File: src/rtl/bpsk_pkg.sv
// Shared types, parity modes and parameter checks for the
// BPSK packet-to-UART bridge.
package bpsk_pkg;

   typedef enum logic [2:0] {
      S_IDLE,
      S_START,
      S_DATA,
      S_PARITY,
      S_STOP
   } ser_state_e;

   localparam int PAR_NONE = 0;
   localparam int PAR_EVEN = 1;
   localparam int PAR_ODD  = 2;

   function automatic bit params_ok(
      input int pkt_bits,
      input int data_bits,
      input int depth,
      input int parity,
      input int stop_bits,
      input int msb_first
   );
      return (data_bits >= 5) && (data_bits <= 9)
          && (pkt_bits >= data_bits)
          && ((pkt_bits % data_bits) == 0)
          && (depth >= 2) && ((depth & (depth - 1)) == 0)
          && (parity >= PAR_NONE) && (parity <= PAR_ODD)
          && ((stop_bits == 1) || (stop_bits == 2))
          && ((msb_first == 0) || (msb_first == 1));
   endfunction

endpackage

File: src/rtl/packet_fifo.sv
// Packet FIFO: power-of-two depth, show-ahead read data,
// push accepted when full if a pop happens in the same cycle.
module packet_fifo #(
   parameter  int WIDTH = 32,
   parameter  int DEPTH = 4,
   localparam int AW    = $clog2(DEPTH),
   localparam int CW    = AW + 1
) (
   input  logic             clock,
   input  logic             reset_n,
   input  logic             push,
   input  logic             pop,
   input  logic [WIDTH-1:0] wdata,
   output logic [WIDTH-1:0] rdata,
   output logic             full,
   output logic             empty,
   output logic [CW-1:0]    count
);

   logic [WIDTH-1:0] mem_q [DEPTH];
   logic [AW-1:0]    wptr_q;
   logic [AW-1:0]    rptr_q;
   logic [CW-1:0]    count_q;
   logic             do_push;
   logic             do_pop;

   assign empty   = (count_q == '0);
   assign full    = (count_q == CW'(DEPTH));
   assign do_pop  = pop && !empty;
   assign do_push = push && (!full || do_pop);
   assign rdata   = mem_q[rptr_q];
   assign count   = count_q;

   always_ff @(posedge clock or negedge reset_n) begin
      if (!reset_n) begin
         wptr_q  <= '0;
         rptr_q  <= '0;
         count_q <= '0;
      end else begin
         if (do_push) wptr_q <= wptr_q + 1'b1;
         if (do_pop) rptr_q <= rptr_q + 1'b1;
         count_q <= count_q + CW'(do_push) - CW'(do_pop);
      end
   end

   always_ff @(posedge clock) begin
      if (do_push) mem_q[wptr_q] <= wdata;
   end

endmodule

File: src/rtl/bpsk_uart_bridge.sv
// Assembles demodulated bits into packets, queues them and
// streams each packet out as back-to-back UART frames.
module bpsk_uart_bridge
   import bpsk_pkg::*;
#(
   parameter  int PACKET_BITS = 32,
   parameter  int DATA_BITS   = 8,
   parameter  int FIFO_DEPTH  = 4,
   parameter  int PARITY      = 0,
   parameter  int STOP_BITS   = 1,
   parameter  int MSB_FIRST   = 1,
   localparam int CW          = $clog2(FIFO_DEPTH) + 1
) (
   input  logic          clock,
   input  logic          reset_n,
   input  logic          bit_data,
   input  logic          bit_valid,
   input  logic          resync,
   input  logic          baud_tick,
   output logic          tx,
   output logic          busy,
   output logic [CW-1:0] fifo_count,
   output logic          overflow,
   input  logic          overflow_clr
);

   localparam int WORDS = PACKET_BITS / DATA_BITS;
   localparam int BW    = $clog2(PACKET_BITS);
   localparam int WW    = $clog2(WORDS + 1);
   localparam int DW    = $clog2(DATA_BITS);

   if (!params_ok(PACKET_BITS, DATA_BITS, FIFO_DEPTH,
                  PARITY, STOP_BITS, MSB_FIRST)) begin : g_bad_params
      $error("bpsk_uart_bridge: illegal parameter set");
   end

   logic [BW-1:0]          acnt_q, acnt_d;
   logic [PACKET_BITS-1:0] shreg_q, shreg_d;
   logic                   ovf_q, ovf_d;
   logic                   pkt_done;
   logic                   fifo_full, fifo_empty, fifo_pop;
   logic [PACKET_BITS-1:0] fifo_rdata;

   ser_state_e             state_q, state_d;
   logic [PACKET_BITS-1:0] word_q, word_d;
   logic [WW-1:0]          wcnt_q, wcnt_d;
   logic [DW-1:0]          bit_q, bit_d;
   logic                   tx_q, tx_d;
   logic [DATA_BITS-1:0]   cur;
   logic                   par_bit;

   // resync and a same-cycle bit: that bit becomes bit 0
   always_comb begin
      acnt_d   = resync ? '0 : acnt_q;
      shreg_d  = shreg_q;
      pkt_done = 1'b0;
      if (bit_valid) begin
         shreg_d = (MSB_FIRST != 0)
                 ? {shreg_q[PACKET_BITS-2:0], bit_data}
                 : {bit_data, shreg_q[PACKET_BITS-1:1]};
         if (acnt_d == BW'(PACKET_BITS - 1)) begin
            acnt_d   = '0;
            pkt_done = 1'b1;
         end else begin
            acnt_d = acnt_d + 1'b1;
         end
      end
   end

   always_comb begin
      ovf_d = ovf_q;
      if (pkt_done && fifo_full && !fifo_pop) ovf_d = 1'b1;
      else if (overflow_clr) ovf_d = 1'b0;
   end

   packet_fifo #(
      .WIDTH (PACKET_BITS),
      .DEPTH (FIFO_DEPTH)
   ) u_fifo (
      .clock   (clock),
      .reset_n (reset_n),
      .push    (pkt_done),
      .pop     (fifo_pop),
      .wdata   (shreg_d),
      .rdata   (fifo_rdata),
      .full    (fifo_full),
      .empty   (fifo_empty),
      .count   (fifo_count)
   );

   assign cur     = word_q[PACKET_BITS-1 -: DATA_BITS];
   assign par_bit = (^cur) ^ (PARITY == PAR_ODD);

   always_comb begin
      state_d  = state_q;
      word_d   = word_q;
      wcnt_d   = wcnt_q;
      bit_d    = bit_q;
      tx_d     = tx_q;
      fifo_pop = 1'b0;
      if (baud_tick) begin
         unique case (state_q)
            S_IDLE: begin
               if (!fifo_empty) begin
                  fifo_pop = 1'b1;
                  word_d   = fifo_rdata;
                  wcnt_d   = '0;
                  state_d  = S_START;
                  tx_d     = 1'b0;
               end
            end
            S_START: begin
               state_d = S_DATA;
               bit_d   = '0;
               tx_d    = cur[0];
            end
            S_DATA: begin
               if (bit_q == DW'(DATA_BITS - 1)) begin
                  bit_d = '0;
                  if (PARITY != PAR_NONE) begin
                     state_d = S_PARITY;
                     tx_d    = par_bit;
                  end else begin
                     state_d = S_STOP;
                     tx_d    = 1'b1;
                  end
               end else begin
                  bit_d = bit_q + 1'b1;
                  tx_d  = cur[bit_d];
               end
            end
            S_PARITY: begin
               state_d = S_STOP;
               tx_d    = 1'b1;
            end
            S_STOP: begin
               if (bit_q == DW'(STOP_BITS - 1)) begin
                  bit_d = '0;
                  if (wcnt_q != WW'(WORDS - 1)) begin
                     word_d  = word_q << DATA_BITS;
                     wcnt_d  = wcnt_q + 1'b1;
                     state_d = S_START;
                     tx_d    = 1'b0;
                  end else if (!fifo_empty) begin
                     fifo_pop = 1'b1;
                     word_d   = fifo_rdata;
                     wcnt_d   = '0;
                     state_d  = S_START;
                     tx_d     = 1'b0;
                  end else begin
                     state_d = S_IDLE;
                     tx_d    = 1'b1;
                  end
               end else begin
                  bit_d = bit_q + 1'b1;
               end
            end
            default: state_d = S_IDLE;
         endcase
      end
   end

   always_ff @(posedge clock or negedge reset_n) begin
      if (!reset_n) begin
         acnt_q  <= '0;
         shreg_q <= '0;
         ovf_q   <= 1'b0;
         state_q <= S_IDLE;
         word_q  <= '0;
         wcnt_q  <= '0;
         bit_q   <= '0;
         tx_q    <= 1'b1;
      end else begin
         acnt_q  <= acnt_d;
         shreg_q <= shreg_d;
         ovf_q   <= ovf_d;
         state_q <= state_d;
         word_q  <= word_d;
         wcnt_q  <= wcnt_d;
         bit_q   <= bit_d;
         tx_q    <= tx_d;
      end
   end

   assign tx       = tx_q;
   assign busy     = (state_q != S_IDLE);
   assign overflow = ovf_q;

endmodule

File: config.mk
export PLATFORM = ihp-sg13g2
export DESIGN_NAME = bpsk_uart_bridge
export DESIGN_NICKNAME = d
export VERILOG_FILES = /design/src/rtl/bpsk_pkg.sv /design/src/rtl/packet_fifo.sv /design/src/rtl/bpsk_uart_bridge.sv
export SDC_FILE = /design/constraint.sdc
export NUM_CORES = 1
export LEC_CHECK = 0
export ABC_AREA = 1
export BUFFER_PORTS_ARGS = -buffer_cell sg13g2_buf_2
export CAP_MARGIN = 20
export CORE_ASPECT_RATIO = 2
export CORE_MARGIN = 22
export CORE_UTILIZATION = 62
export CTS_BUF_LIST = sg13g2_buf_8
export DETAILED_ROUTE_END_ITERATION = 8
export PLACE_DENSITY = 0.83
export RECOVER_POWER = 50
export SYNTH_ARGS = -nofsm -noshare
export SYNTH_HDL_FRONTEND = slang
export SYNTH_SLANG_ARGS = --single-unit
File: constraint.sdc
create_clock -name clock -period 1.8 [get_ports clock]
set_input_delay 0.36 -clock clock [delete_from_list [all_inputs] [get_ports clock]]
set_output_delay 0.36 -clock clock [all_outputs]
set_load 0.02 [all_outputs]
==> results.toml, run 1 <==
[timing]
period_share = 0.900
whs_ns = 0.238
finalCriticalPeriod_ns = 1.62
finalClockSkew_ns = 0.00886
setup_viol_count_final = 0
tightest_slew_ns = 0.304
max-slew-margin-rel = 0.879
drv_fanout = 0
totalNegativeSetupSlack_ns = 0
drv_slew = 0
hold_viol_final = 0
setup_slack_ns = 0.180
fmax_mhz = 617
rsz0062_at_grt = "no"

[floorplan]
core_area_um2 = 28800
tap_cells = 0
die_w_um = 165
core.rowCount = 63
start_util = 0.633
dieArea_um2 = 47400
io_pins = 13
die_h_um = 287

[critical_path]
cp.required_ns = 1.94
crit_path_frequent_cell = "inv_1"
path_delay_family = "simple AND/OR/NAND/NOR gates"
cp_max_fo = 8
critPathSlowestCell = "dfrbpq_1"
cpPeakStageDelay_ns = 0.21
critPathBufInv = 5
path_cells = "nor2_1 -> inv_1 -> nor2_2 -> nand2_1 -> nand2b_1 -> inv_1 -> nand2_1 -> inv_1 -> buf_2 -> buf_2 -> nor2_1 -> a21oi_1"
cp-start-kind = "flip-flop"
worstPathArrival_ns = 1.76
crit_path_end_kind = "flip-flop"
critical_path_class = "flip-flop to flip-flop"
crit_start = "state_q[1]$_DFFE_PN0P_"
r2r_start = "state_q[1]$_DFFE_PN0P_"

[pwr]
switchingPower_mw = 3.27
p_clk_frac = 0.196
ir_drop_v = 0.0134
p_per_area_nw_per_um2 = 634
pwr-share-seq = 0.592
comb_power_share = 0.212
swShare = 0.257
p_int_mw = 9.44
p_leak_nw = 644

[clocking]
cts.sinks = 215
cts_buffer_depth = 3
path_clk_slew_ns = 0.03
root_buffer = "buf_8"
cts_max_level = 2
cts_buffers = 32
cts_tree = "built"
insertion_delay_ns = 0.27

[synthesis]
synthDistinctLibCells = 28
synth_xor_area_frac = 0.00716
synthCells = 1098
yosys.area.top_type = "dfrbpq_1"
avgSynthCellArea_um2 = 16.6
synth_top_area_frac = 0.577
yosysSeqAreaShare = 0.577
synth_simple_gate_area_share = 0.131
synth_top_flop_cell = "dfrbpq_1"
ys_warn_count = 1
synthMuxAreaShare = 0.000995
synth_comb_area_leader = "compound AO/OA/AOI/OAI gates"
synthesis.area_um2 = 18200
yosys-top-cells-area = "dfrbpq_1 (58%), o21ai_1 (11%), nand2_1 (8.8%)"
synth-seq-cells = 215
synth-compound-area-share = 0.182

[cells_and_area]
drive_above_1_share = 0.0516
num_antenna_cells = 0
most-common-layout-cells = "nand2_1 (223), o21ai_1 (217), dfrbpq_1 (215)"
seq_area_um2 = 10500
mostFrequentLayoutCell = "nand2_1"
fill_cells = 1367
postLayoutCoreUtil = 0.696
finalNetCount = 1343
fin_area_um2 = 20000
syn2layout_area_growth_pct = 9.90
multiInputGateArea_um2 = 5870

[grt]
grt_max_degree = 9
antenna_found_initial = 0
grt_overflow = 0
grt_pass1_wl_um = 50900
grt_pass1_vias = 7597
track_usage = 0.0932

[place]
postPlaceCellArea_um2 = 19300
pre_cts_ws_ns = -0.0656
place.gp.congestion = 0.459
io_buffers = 12
place_hpwl_um = 24300

[run_status]
status = "finished clean"

[worst_hold_path]
min_path_type = "input pin to flip-flop"
hp-start = "overflow_clr"

[detailed_routing]
drt_pre_antenna_iters = 4
vias_per_cell = 6.14
drc_errors = 0
drt_iter0_markers = 591
route.vias.total = 8202
wl_per_cell_um = 24.4
wirelength_um = 32600
antenna_left = 0

[job]
maxCapViolCount = 0
## cell type report
cell class                      count  share of cell area
Sequential cell                   215               0.525
Multi-Input combinational cell    685               0.293
Timing Repair Buffer              148              0.0624
Tie cell                          128              0.0463
Clock buffer                       33              0.0388
Inverter                          126              0.0343
Clock inverter                      1            0.000271
## cell usage after synthesis (all sizes together) (2+ instances only)
cell    number
nand2      224
o21ai      217
dfrbpq     215
inv        126
a21oi      106
buf         71
nor2        59
a22oi       32
nand3       17
nor2b        8
xor2         5
nor3         4
xnor2        4
nand4        3
a221oi       2
nand2b       2
## metrics by stage
step                      total power [mW]  instances
after floorplan                       9.27       1225
after global placement                10.1       1297
after detailed placement              10.2       1298
after CTS                             12.7       1333
after global routing                  13.2       1336
final                                 12.7       1336
## metal layers
layer	up-vias	track usage	routed length, um
Metal1	4132	-	-
Metal2	3735	0.278	18800
Metal3	335	0.109	11100
Metal4	0	0.00486	2670
Metal5	-	0	0
## timing repair
item,in CTS,in global routing
gates cloned,0,0
resized for setup,0,1
setup buffers,1,3
pin swaps,2,2
hold buffers,0,0
endpoints found under the setup margin,9,98
## kinds of logic after synthesis
family                 after synthesis
buffers and inverters              197
flip-flops                         215
XOR/XNOR                             9
AO/OA/AOI/OAI                      358
AND/OR/NAND/NOR                    317
other                                1
multiplexers                         1
## path summary, 6_finish.rpt
path	end	slack, ns	cells after the start
setup / recovery	word_q[15]$_DFFE_PN0P_	0.18	12
hold / removal	overflow$_DFFE_PN0P_	0.24	2
max in group asynchronous	word_q[13]$_DFFE_PN0P_	0.71	3
min in group asynchronous	shreg_q[28]$_DFF_PN0_	0.53	1
setup reg to reg	word_q[15]$_DFFE_PN0P_	0.18	12
hold reg to reg	wcnt_q[2]$_DFFE_PN0P_	0.28	1
## power groups by stage
stage	Combinational (mW)	Sequential, mW	Clock (mW)
2_1_floorplan	1.78	7.49	0
3_3_place_gp	2.53	7.58	0
3_5_place_dp	2.62	7.59	0
4_1_cts	2.66	7.53	2.49
5_1_grt	2.99	7.57	2.65
6_report	2.69	7.53	2.49
## flip-flops by register name (all words and copies together), names as in the netlist
name	count
acnt_q	5
bit_q	3
overflow	1
shreg_q	32
state_q	3
tx	1
u_fifo.count	3
u_fifo.mem_q	128
u_fifo.rptr_q	2
u_fifo.wptr_q	2
wcnt_q	3
word_q	32
(Power assumes the default switching activity.)
==> inputs of run 2 (changes only) <==
CORE_UTILIZATION = 61   (was 62)
CTS_BUF_LIST = sg13g2_buf_16   (was sg13g2_buf_8)
PLACE_DENSITY = 0.81   (was 0.83)
==> results.toml, run 2 (synthesis gave the netlist of run 1 again) <==
[timing]
finalClockSkew_ns = 0.00498
fmax_mhz = 612
setup_slack_ns = 0.167
drv_fanout = 0
period_share = 0.907
max-slew-margin-rel = 0.866
hold_viol_final = 0
totalNegativeSetupSlack_ns = 0
tightest_slew_ns = 0.337
setup_viol_count_final = 0
drv_slew = 0
finalCriticalPeriod_ns = 1.63
rsz0062_at_grt = "no"

[clocking]
cts.sinks = 215
ctsHoldBuffers = 0
cts_buffer_depth = 3
cts_max_level = 2
root_buffer = "buf_16"
cts_buffers = 32
path_clk_slew_ns = 0.02
cts_tree = "built"
insertion_delay_ns = 0.24

[cells_and_area]
finalNetCount = 1343
regMostFlops = "u_fifo.mem_q"
drive_above_1_share = 0.0501
stdcell_count = 1336
multiInputGateArea_um2 = 5860
largest_reg_flops = 128
fill_cells = 1378
largestRegisters = "u_fifo.mem_q x128, shreg_q x32, word_q x32"
syn2layout_area_growth_pct = 13.3
seq_area_um2 = 10500
mostFrequentLayoutCell = "nand2_1"
num_antenna_cells = 0
most-common-layout-cells = "nand2_1 (221), o21ai_1 (217), dfrbpq_1 (215)"

[floorplan]
tap_cells = 0
dieArea_um2 = 48000
io_pins = 13
core_area_um2 = 29500
die_h_um = 289
start_util = 0.619
core.rowCount = 64
die_w_um = 166

[grt]
antenna_found_initial = 0
grt_pass1_vias = 7530
grt_pass1_wl_um = 50800
grt_max_degree = 9
grt_overflow = 0
track_usage = 0.0898

[critical_path]
crit_path_end_kind = "flip-flop"
cp.required_ns = 1.89
worstPathArrival_ns = 1.73
cp_max_fo = 8
critical_path_class = "flip-flop to flip-flop"
cp-start-kind = "flip-flop"

[pwr]
p_int_mw = 10.8
total_power_mw = 14.3
comb_power_share = 0.190
switchingPower_mw = 3.46
p_per_area_nw_per_um2 = 690
p_leak_nw = 668
swShare = 0.243
pwr-share-seq = 0.529
p_clk_frac = 0.282
ir_drop_v = 0.0135

[detailed_routing]
wl_per_cell_um = 24.5
wirelength_um = 32700
drt_pre_antenna_iters = 5
wl_metal2_um = 19400
route.metal3.wl_um = 10900
drc_errors = 0
route.vias.total = 8167
antenna_left = 0
dr_wl_metal4_um = 2320
vias_per_cell = 6.11
drt_iter0_markers = 611

[place]
place_hpwl_um = 24300
pre_cts_ws_ns = -0.0180
place.gp.congestion = 0.478
io_buffers = 12
place_inst = 1299

[worst_hold_path]
min_path_type = "input pin to flip-flop"

[job]
maxCapViolCount = 0

[run_status]
status = "finished clean"
## run 2: cell types whose count changed in the layout (fill, tap and decap cells not counted), moves of 3 or more
cell    delta
buf_8     -36
buf_1      +3
buf_2      +3
buf_16    +32
## run 2: power by group through the flow
stage	clock network, mW	logic [mW]	registers [mW]
2_1_floorplan	0	1.78	7.49
3_3_place_gp	0	2.57	7.57
3_5_place_dp	0	2.64	7.58
4_1_cts	4.03	2.69	7.53
5_1_grt	4.18	3.00	7.57
6_report	4.02	2.70	7.53
## run 2: cell type report
class,instances,share of cell area
Clock buffer,33,0.0724
Clock inverter,1,0.000263
Inverter,126,0.0333
Multi-Input combinational cell,685,0.284
Sequential cell,215,0.510
Tie cell,128,0.0449
Timing Repair Buffer,148,0.0558
## run 2: worst paths after layout
check,cells past startpoint,end,slack [ns],start
setup / recovery,11,u_fifo.mem_q[1][26]$_DFFE_PP_,0.17,bit_q[1]$_DFFE_PN0P_
hold / removal,2,overflow$_DFFE_PN0P_,0.26,overflow_clr
setup reg to reg,11,u_fifo.mem_q[1][26]$_DFFE_PP_,0.17,bit_q[1]$_DFFE_PN0P_
hold reg to reg,2,u_fifo.mem_q[2][26]$_DFFE_PP_,0.28,u_fifo.mem_q[2][26]$_DFFE_PP_
max in group asynchronous,3,word_q[3]$_DFFE_PN0P_,0.71,reset_n
min in group asynchronous,1,shreg_q[16]$_DFF_PN0_,0.49,reset_n
## run 2: per-layer routing
metal / global-route usage / vias up / share of wire
Metal5: 0 / - / 0
Metal4: 0.00559 / 0 / 0.071
Metal3: 0.104 / 297 / 0.33
Metal2: 0.270 / 3727 / 0.59
Metal1: - / 4143 / -
## run 2: what timing repair did
item	CTS	global route
setup buffers	2	1
pin swaps	1	0
resized for setup	0	3
setup endpoints to repair	1	64
## run 2: per-stage QoR
stage | hold WS [ns] | util | cell area (um^2)
finish | 0.262 | 0.701 | 20700
global route | 0.240 | 0.701 | 20700
CTS | 0.240 | 0.701 | 20700
detailed placement | 0.278 | 0.650 | 19200
global placement | 0.272 | 0.650 | 19200
floorplan | 0.258 | - | 19200
## run 2: worst max-delay path, cell delays in order, from the launching register on
cell	delay (ns)
dfrbpq_1	0.23
nor3_1	0.17
nand2_1	0.08
nand2_1	0.10
nand2_2	0.12
nand4_1	0.08
buf_4	0.11
nand3_1	0.07
buf_4	0.11
buf_4	0.10
buf_1	0.15
o21ai_1	0.15
==> inputs of run 3 (changes only) <==
ABC_AREA = not set   (was 1)
==> results.toml, run 3 <==
[run_status]
status = "finished clean"

[cells_and_area]
postLayoutCoreUtil = 0.689
regMostFlops = "u_fifo.mem_q"
largestRegisters = "u_fifo.mem_q x128, shreg_q x32, word_q x32"
mostFrequentLayoutCell = "dfrbpq_1"
drive_above_1_share = 0.0593
most-common-layout-cells = "dfrbpq_1 (215), mux2_1 (162), tiehi (128)"
finalNetCount = 918
largest_reg_flops = 128
stdcell_count = 911
syn2layout_area_growth_pct = 12.2
num_antenna_cells = 0
fin_area_um2 = 20200
fill_cells = 1176

[floorplan]
io_pins = 13
start_util = 0.614
die_h_um = 287
core.rowCount = 64
die_w_um = 165
tap_cells = 0
dieArea_um2 = 47400
core_area_um2 = 29300

[critical_path]
cp.required_ns = 1.92
worstPathArrival_ns = 1.76
r2r_start = "bit_q[1]$_DFFE_PN0P_"
cp_max_fo = 8
rr_worst_depth = 7
cp-start-kind = "flip-flop"
crit_path_end_kind = "flip-flop"
regToRegSetupSlack_ns = 0.16
r2r-end = "u_fifo.mem_q[1][2]$_DFFE_PP_"
critical_path_class = "flip-flop to flip-flop"

[synthesis]
yosys.area.top_type = "dfrbpq_1"
synthesis.area_um2 = 18000
synth.most_common_cell = "dfrbpq_1"
synth_top_area_frac = 0.586
synth_top_flop_cell = "dfrbpq_1"
synth-seq-cells = 215
synthCells = 712
avgSynthCellArea_um2 = 25.2
synth_simple_gate_area_share = 0.0575
yosysSeqAreaShare = 0.586
synthMuxAreaShare = 0.231
yosys-top-cells-area = "dfrbpq_1 (59%), mux2_1 (16%), mux4_1 (6.8%)"
synthTopCellsByCount = "dfrbpq_1 (215), mux2_1 (162), o21ai_1 (49)"
synth-compound-area-share = 0.0531
synthDistinctLibCells = 31
ys_warn_count = 1
synth_xor_area_frac = 0.00969
synth_comb_area_leader = "multiplexers"

[detailed_routing]
route.metal3.wl_um = 10800
antenna_left = 0
wl_per_cell_um = 29.7
dr_wl_metal4_um = 471
drt_iter0_markers = 271
wirelength_um = 27100
vias_per_cell = 6.42
drc_errors = 0
route.vias.total = 5852
wl_metal2_um = 15800
drt_pre_antenna_iters = 4

[grt]
grt_overflow = 0
grt_pass1_vias = 6159
grt_pass1_wl_um = 42900
antenna_found_initial = 0
track_usage = 0.0784
grt_max_degree = 9

[clocking]
root_buffer = "buf_16"
postCtsSetupRepairBufs = 0
cts_resized = 0
ctsHoldBuffers = 0
path_clk_slew_ns = 0.02
cts_tree = "built"
cts_buffers = 32
cts.sinks = 215
insertion_delay_ns = 0.24
cts_buffer_depth = 3
cts_max_level = 2

[pwr]
p_leak_nw = 719
ir_drop_v = 0.0141
p_per_area_nw_per_um2 = 667

[timing]
whs_ns = 0.278
period_share = 0.908
fmax_mhz = 612
finalCriticalPeriod_ns = 1.64
tightest_slew_ns = 0.341
totalNegativeSetupSlack_ns = 0
max-slew-margin-rel = 0.864
drv_fanout = 0
finalClockSkew_ns = 0.00506
drv_slew = 0
hold_viol_final = 0
setup_viol_count_final = 0
rsz0062_at_grt = "no"

[place]
postPlaceCellArea_um2 = 18700
io_buffers = 12
place.gp.congestion = 0.454
place_inst = 877
place_hpwl_um = 19800

[worst_hold_path]
whs_endpoint = "acnt_q[1]$_DFF_PN0_"
hold_depth = 2
min_path_type = "input pin to flip-flop"
hp-start = "resync"

[job]
maxCapViolCount = 0
[run 3: worst max path at each step]
| stage | from | end | cells past startpoint | slack (ns) |
|---|---|---|---|---|
| 3_5_place_dp | bit_valid | u_fifo.mem_q[2][2]$_DFFE_PP_ | 7 | 0.11 |
| 5_1_grt | bit_q[1]$_DFFE_PN0P_ | u_fifo.mem_q[1][13]$_DFFE_PP_ | 7 | 0.06 |
| 3_3_place_gp | bit_valid | u_fifo.mem_q[2][20]$_DFFE_PP_ | 7 | 0.15 |
| 4_1_cts | bit_q[1]$_DFFE_PN0P_ | u_fifo.mem_q[2][2]$_DFFE_PP_ | 7 | 0.23 |
| 2_1_floorplan | bit_valid | u_fifo.mem_q[3][10]$_DFFE_PP_ | 9 | 0.24 |
| 6_report | bit_q[1]$_DFFE_PN0P_ | u_fifo.mem_q[1][2]$_DFFE_PP_ | 7 | 0.16 |
[run 3: worst max-delay path, stage by stage (launching register included)]
cell and delay (ns):
dfrbpq_1 0.23, or3_1 0.20, o21ai_1 0.15, a21o_1 0.22, nand4_1 0.13, buf_1 0.20
buf_2 0.21, mux2_1 0.17
[run 3: logic make-up (layout without fill, tap and decap cells)]
family / count (synthesis) / count (layout)
AO/OA/AOI/OAI: 95 / 95
XOR/XNOR: 12 / 12
buffers and inverters: 79 / 151
flip-flops: 215 / 215
multiplexers: 194 / 194
other: 1 / 128
AND/OR/NAND/NOR: 116 / 116
[run 3: area by class of cell]
cell class / instances / area, um^2 / share of cell area
sequential: 215 / 10500 / 0.522
multi-input combinational: 417 / 6320 / 0.313
clock buffer: 33 / 1500 / 0.0743
tie: 128 / 929 / 0.0461
timing repair buffer: 98 / 775 / 0.0384
inverter: 19 / 103 / 0.00513
clock inverter: 1 / 5.44 / 0.000270
[run 3: power by group]
group / total (mW) / switching (mW) / internal [mW]
sequential: 7.44 / 0.257 / 7.18
clock: 4.00 / 1.33 / 2.67
combinational: 2.01 / 0.914 / 1.09
total: 13.4 / 2.50 / 10.9
[run 3: per-stage QoR]
| step | setup WS [ns] | power, mW |
|---|---|---|
| after floorplan | 0.238 | 9.07 |
| after global placement | 0.145 | 9.41 |
| after detailed placement | 0.106 | 9.47 |
| after CTS | 0.228 | 13.5 |
| after global routing | 0.0626 | 13.8 |
| final | 0.165 | 13.4 |
[run 3: layer usage]
metal   global-route usage  up-vias  part of all wire
Metal1                   -     3035                 -
Metal3               0.111       95              0.40
Metal5                   0        -                 0
Metal4                   0        0             0.017
Metal2               0.213     2722              0.58
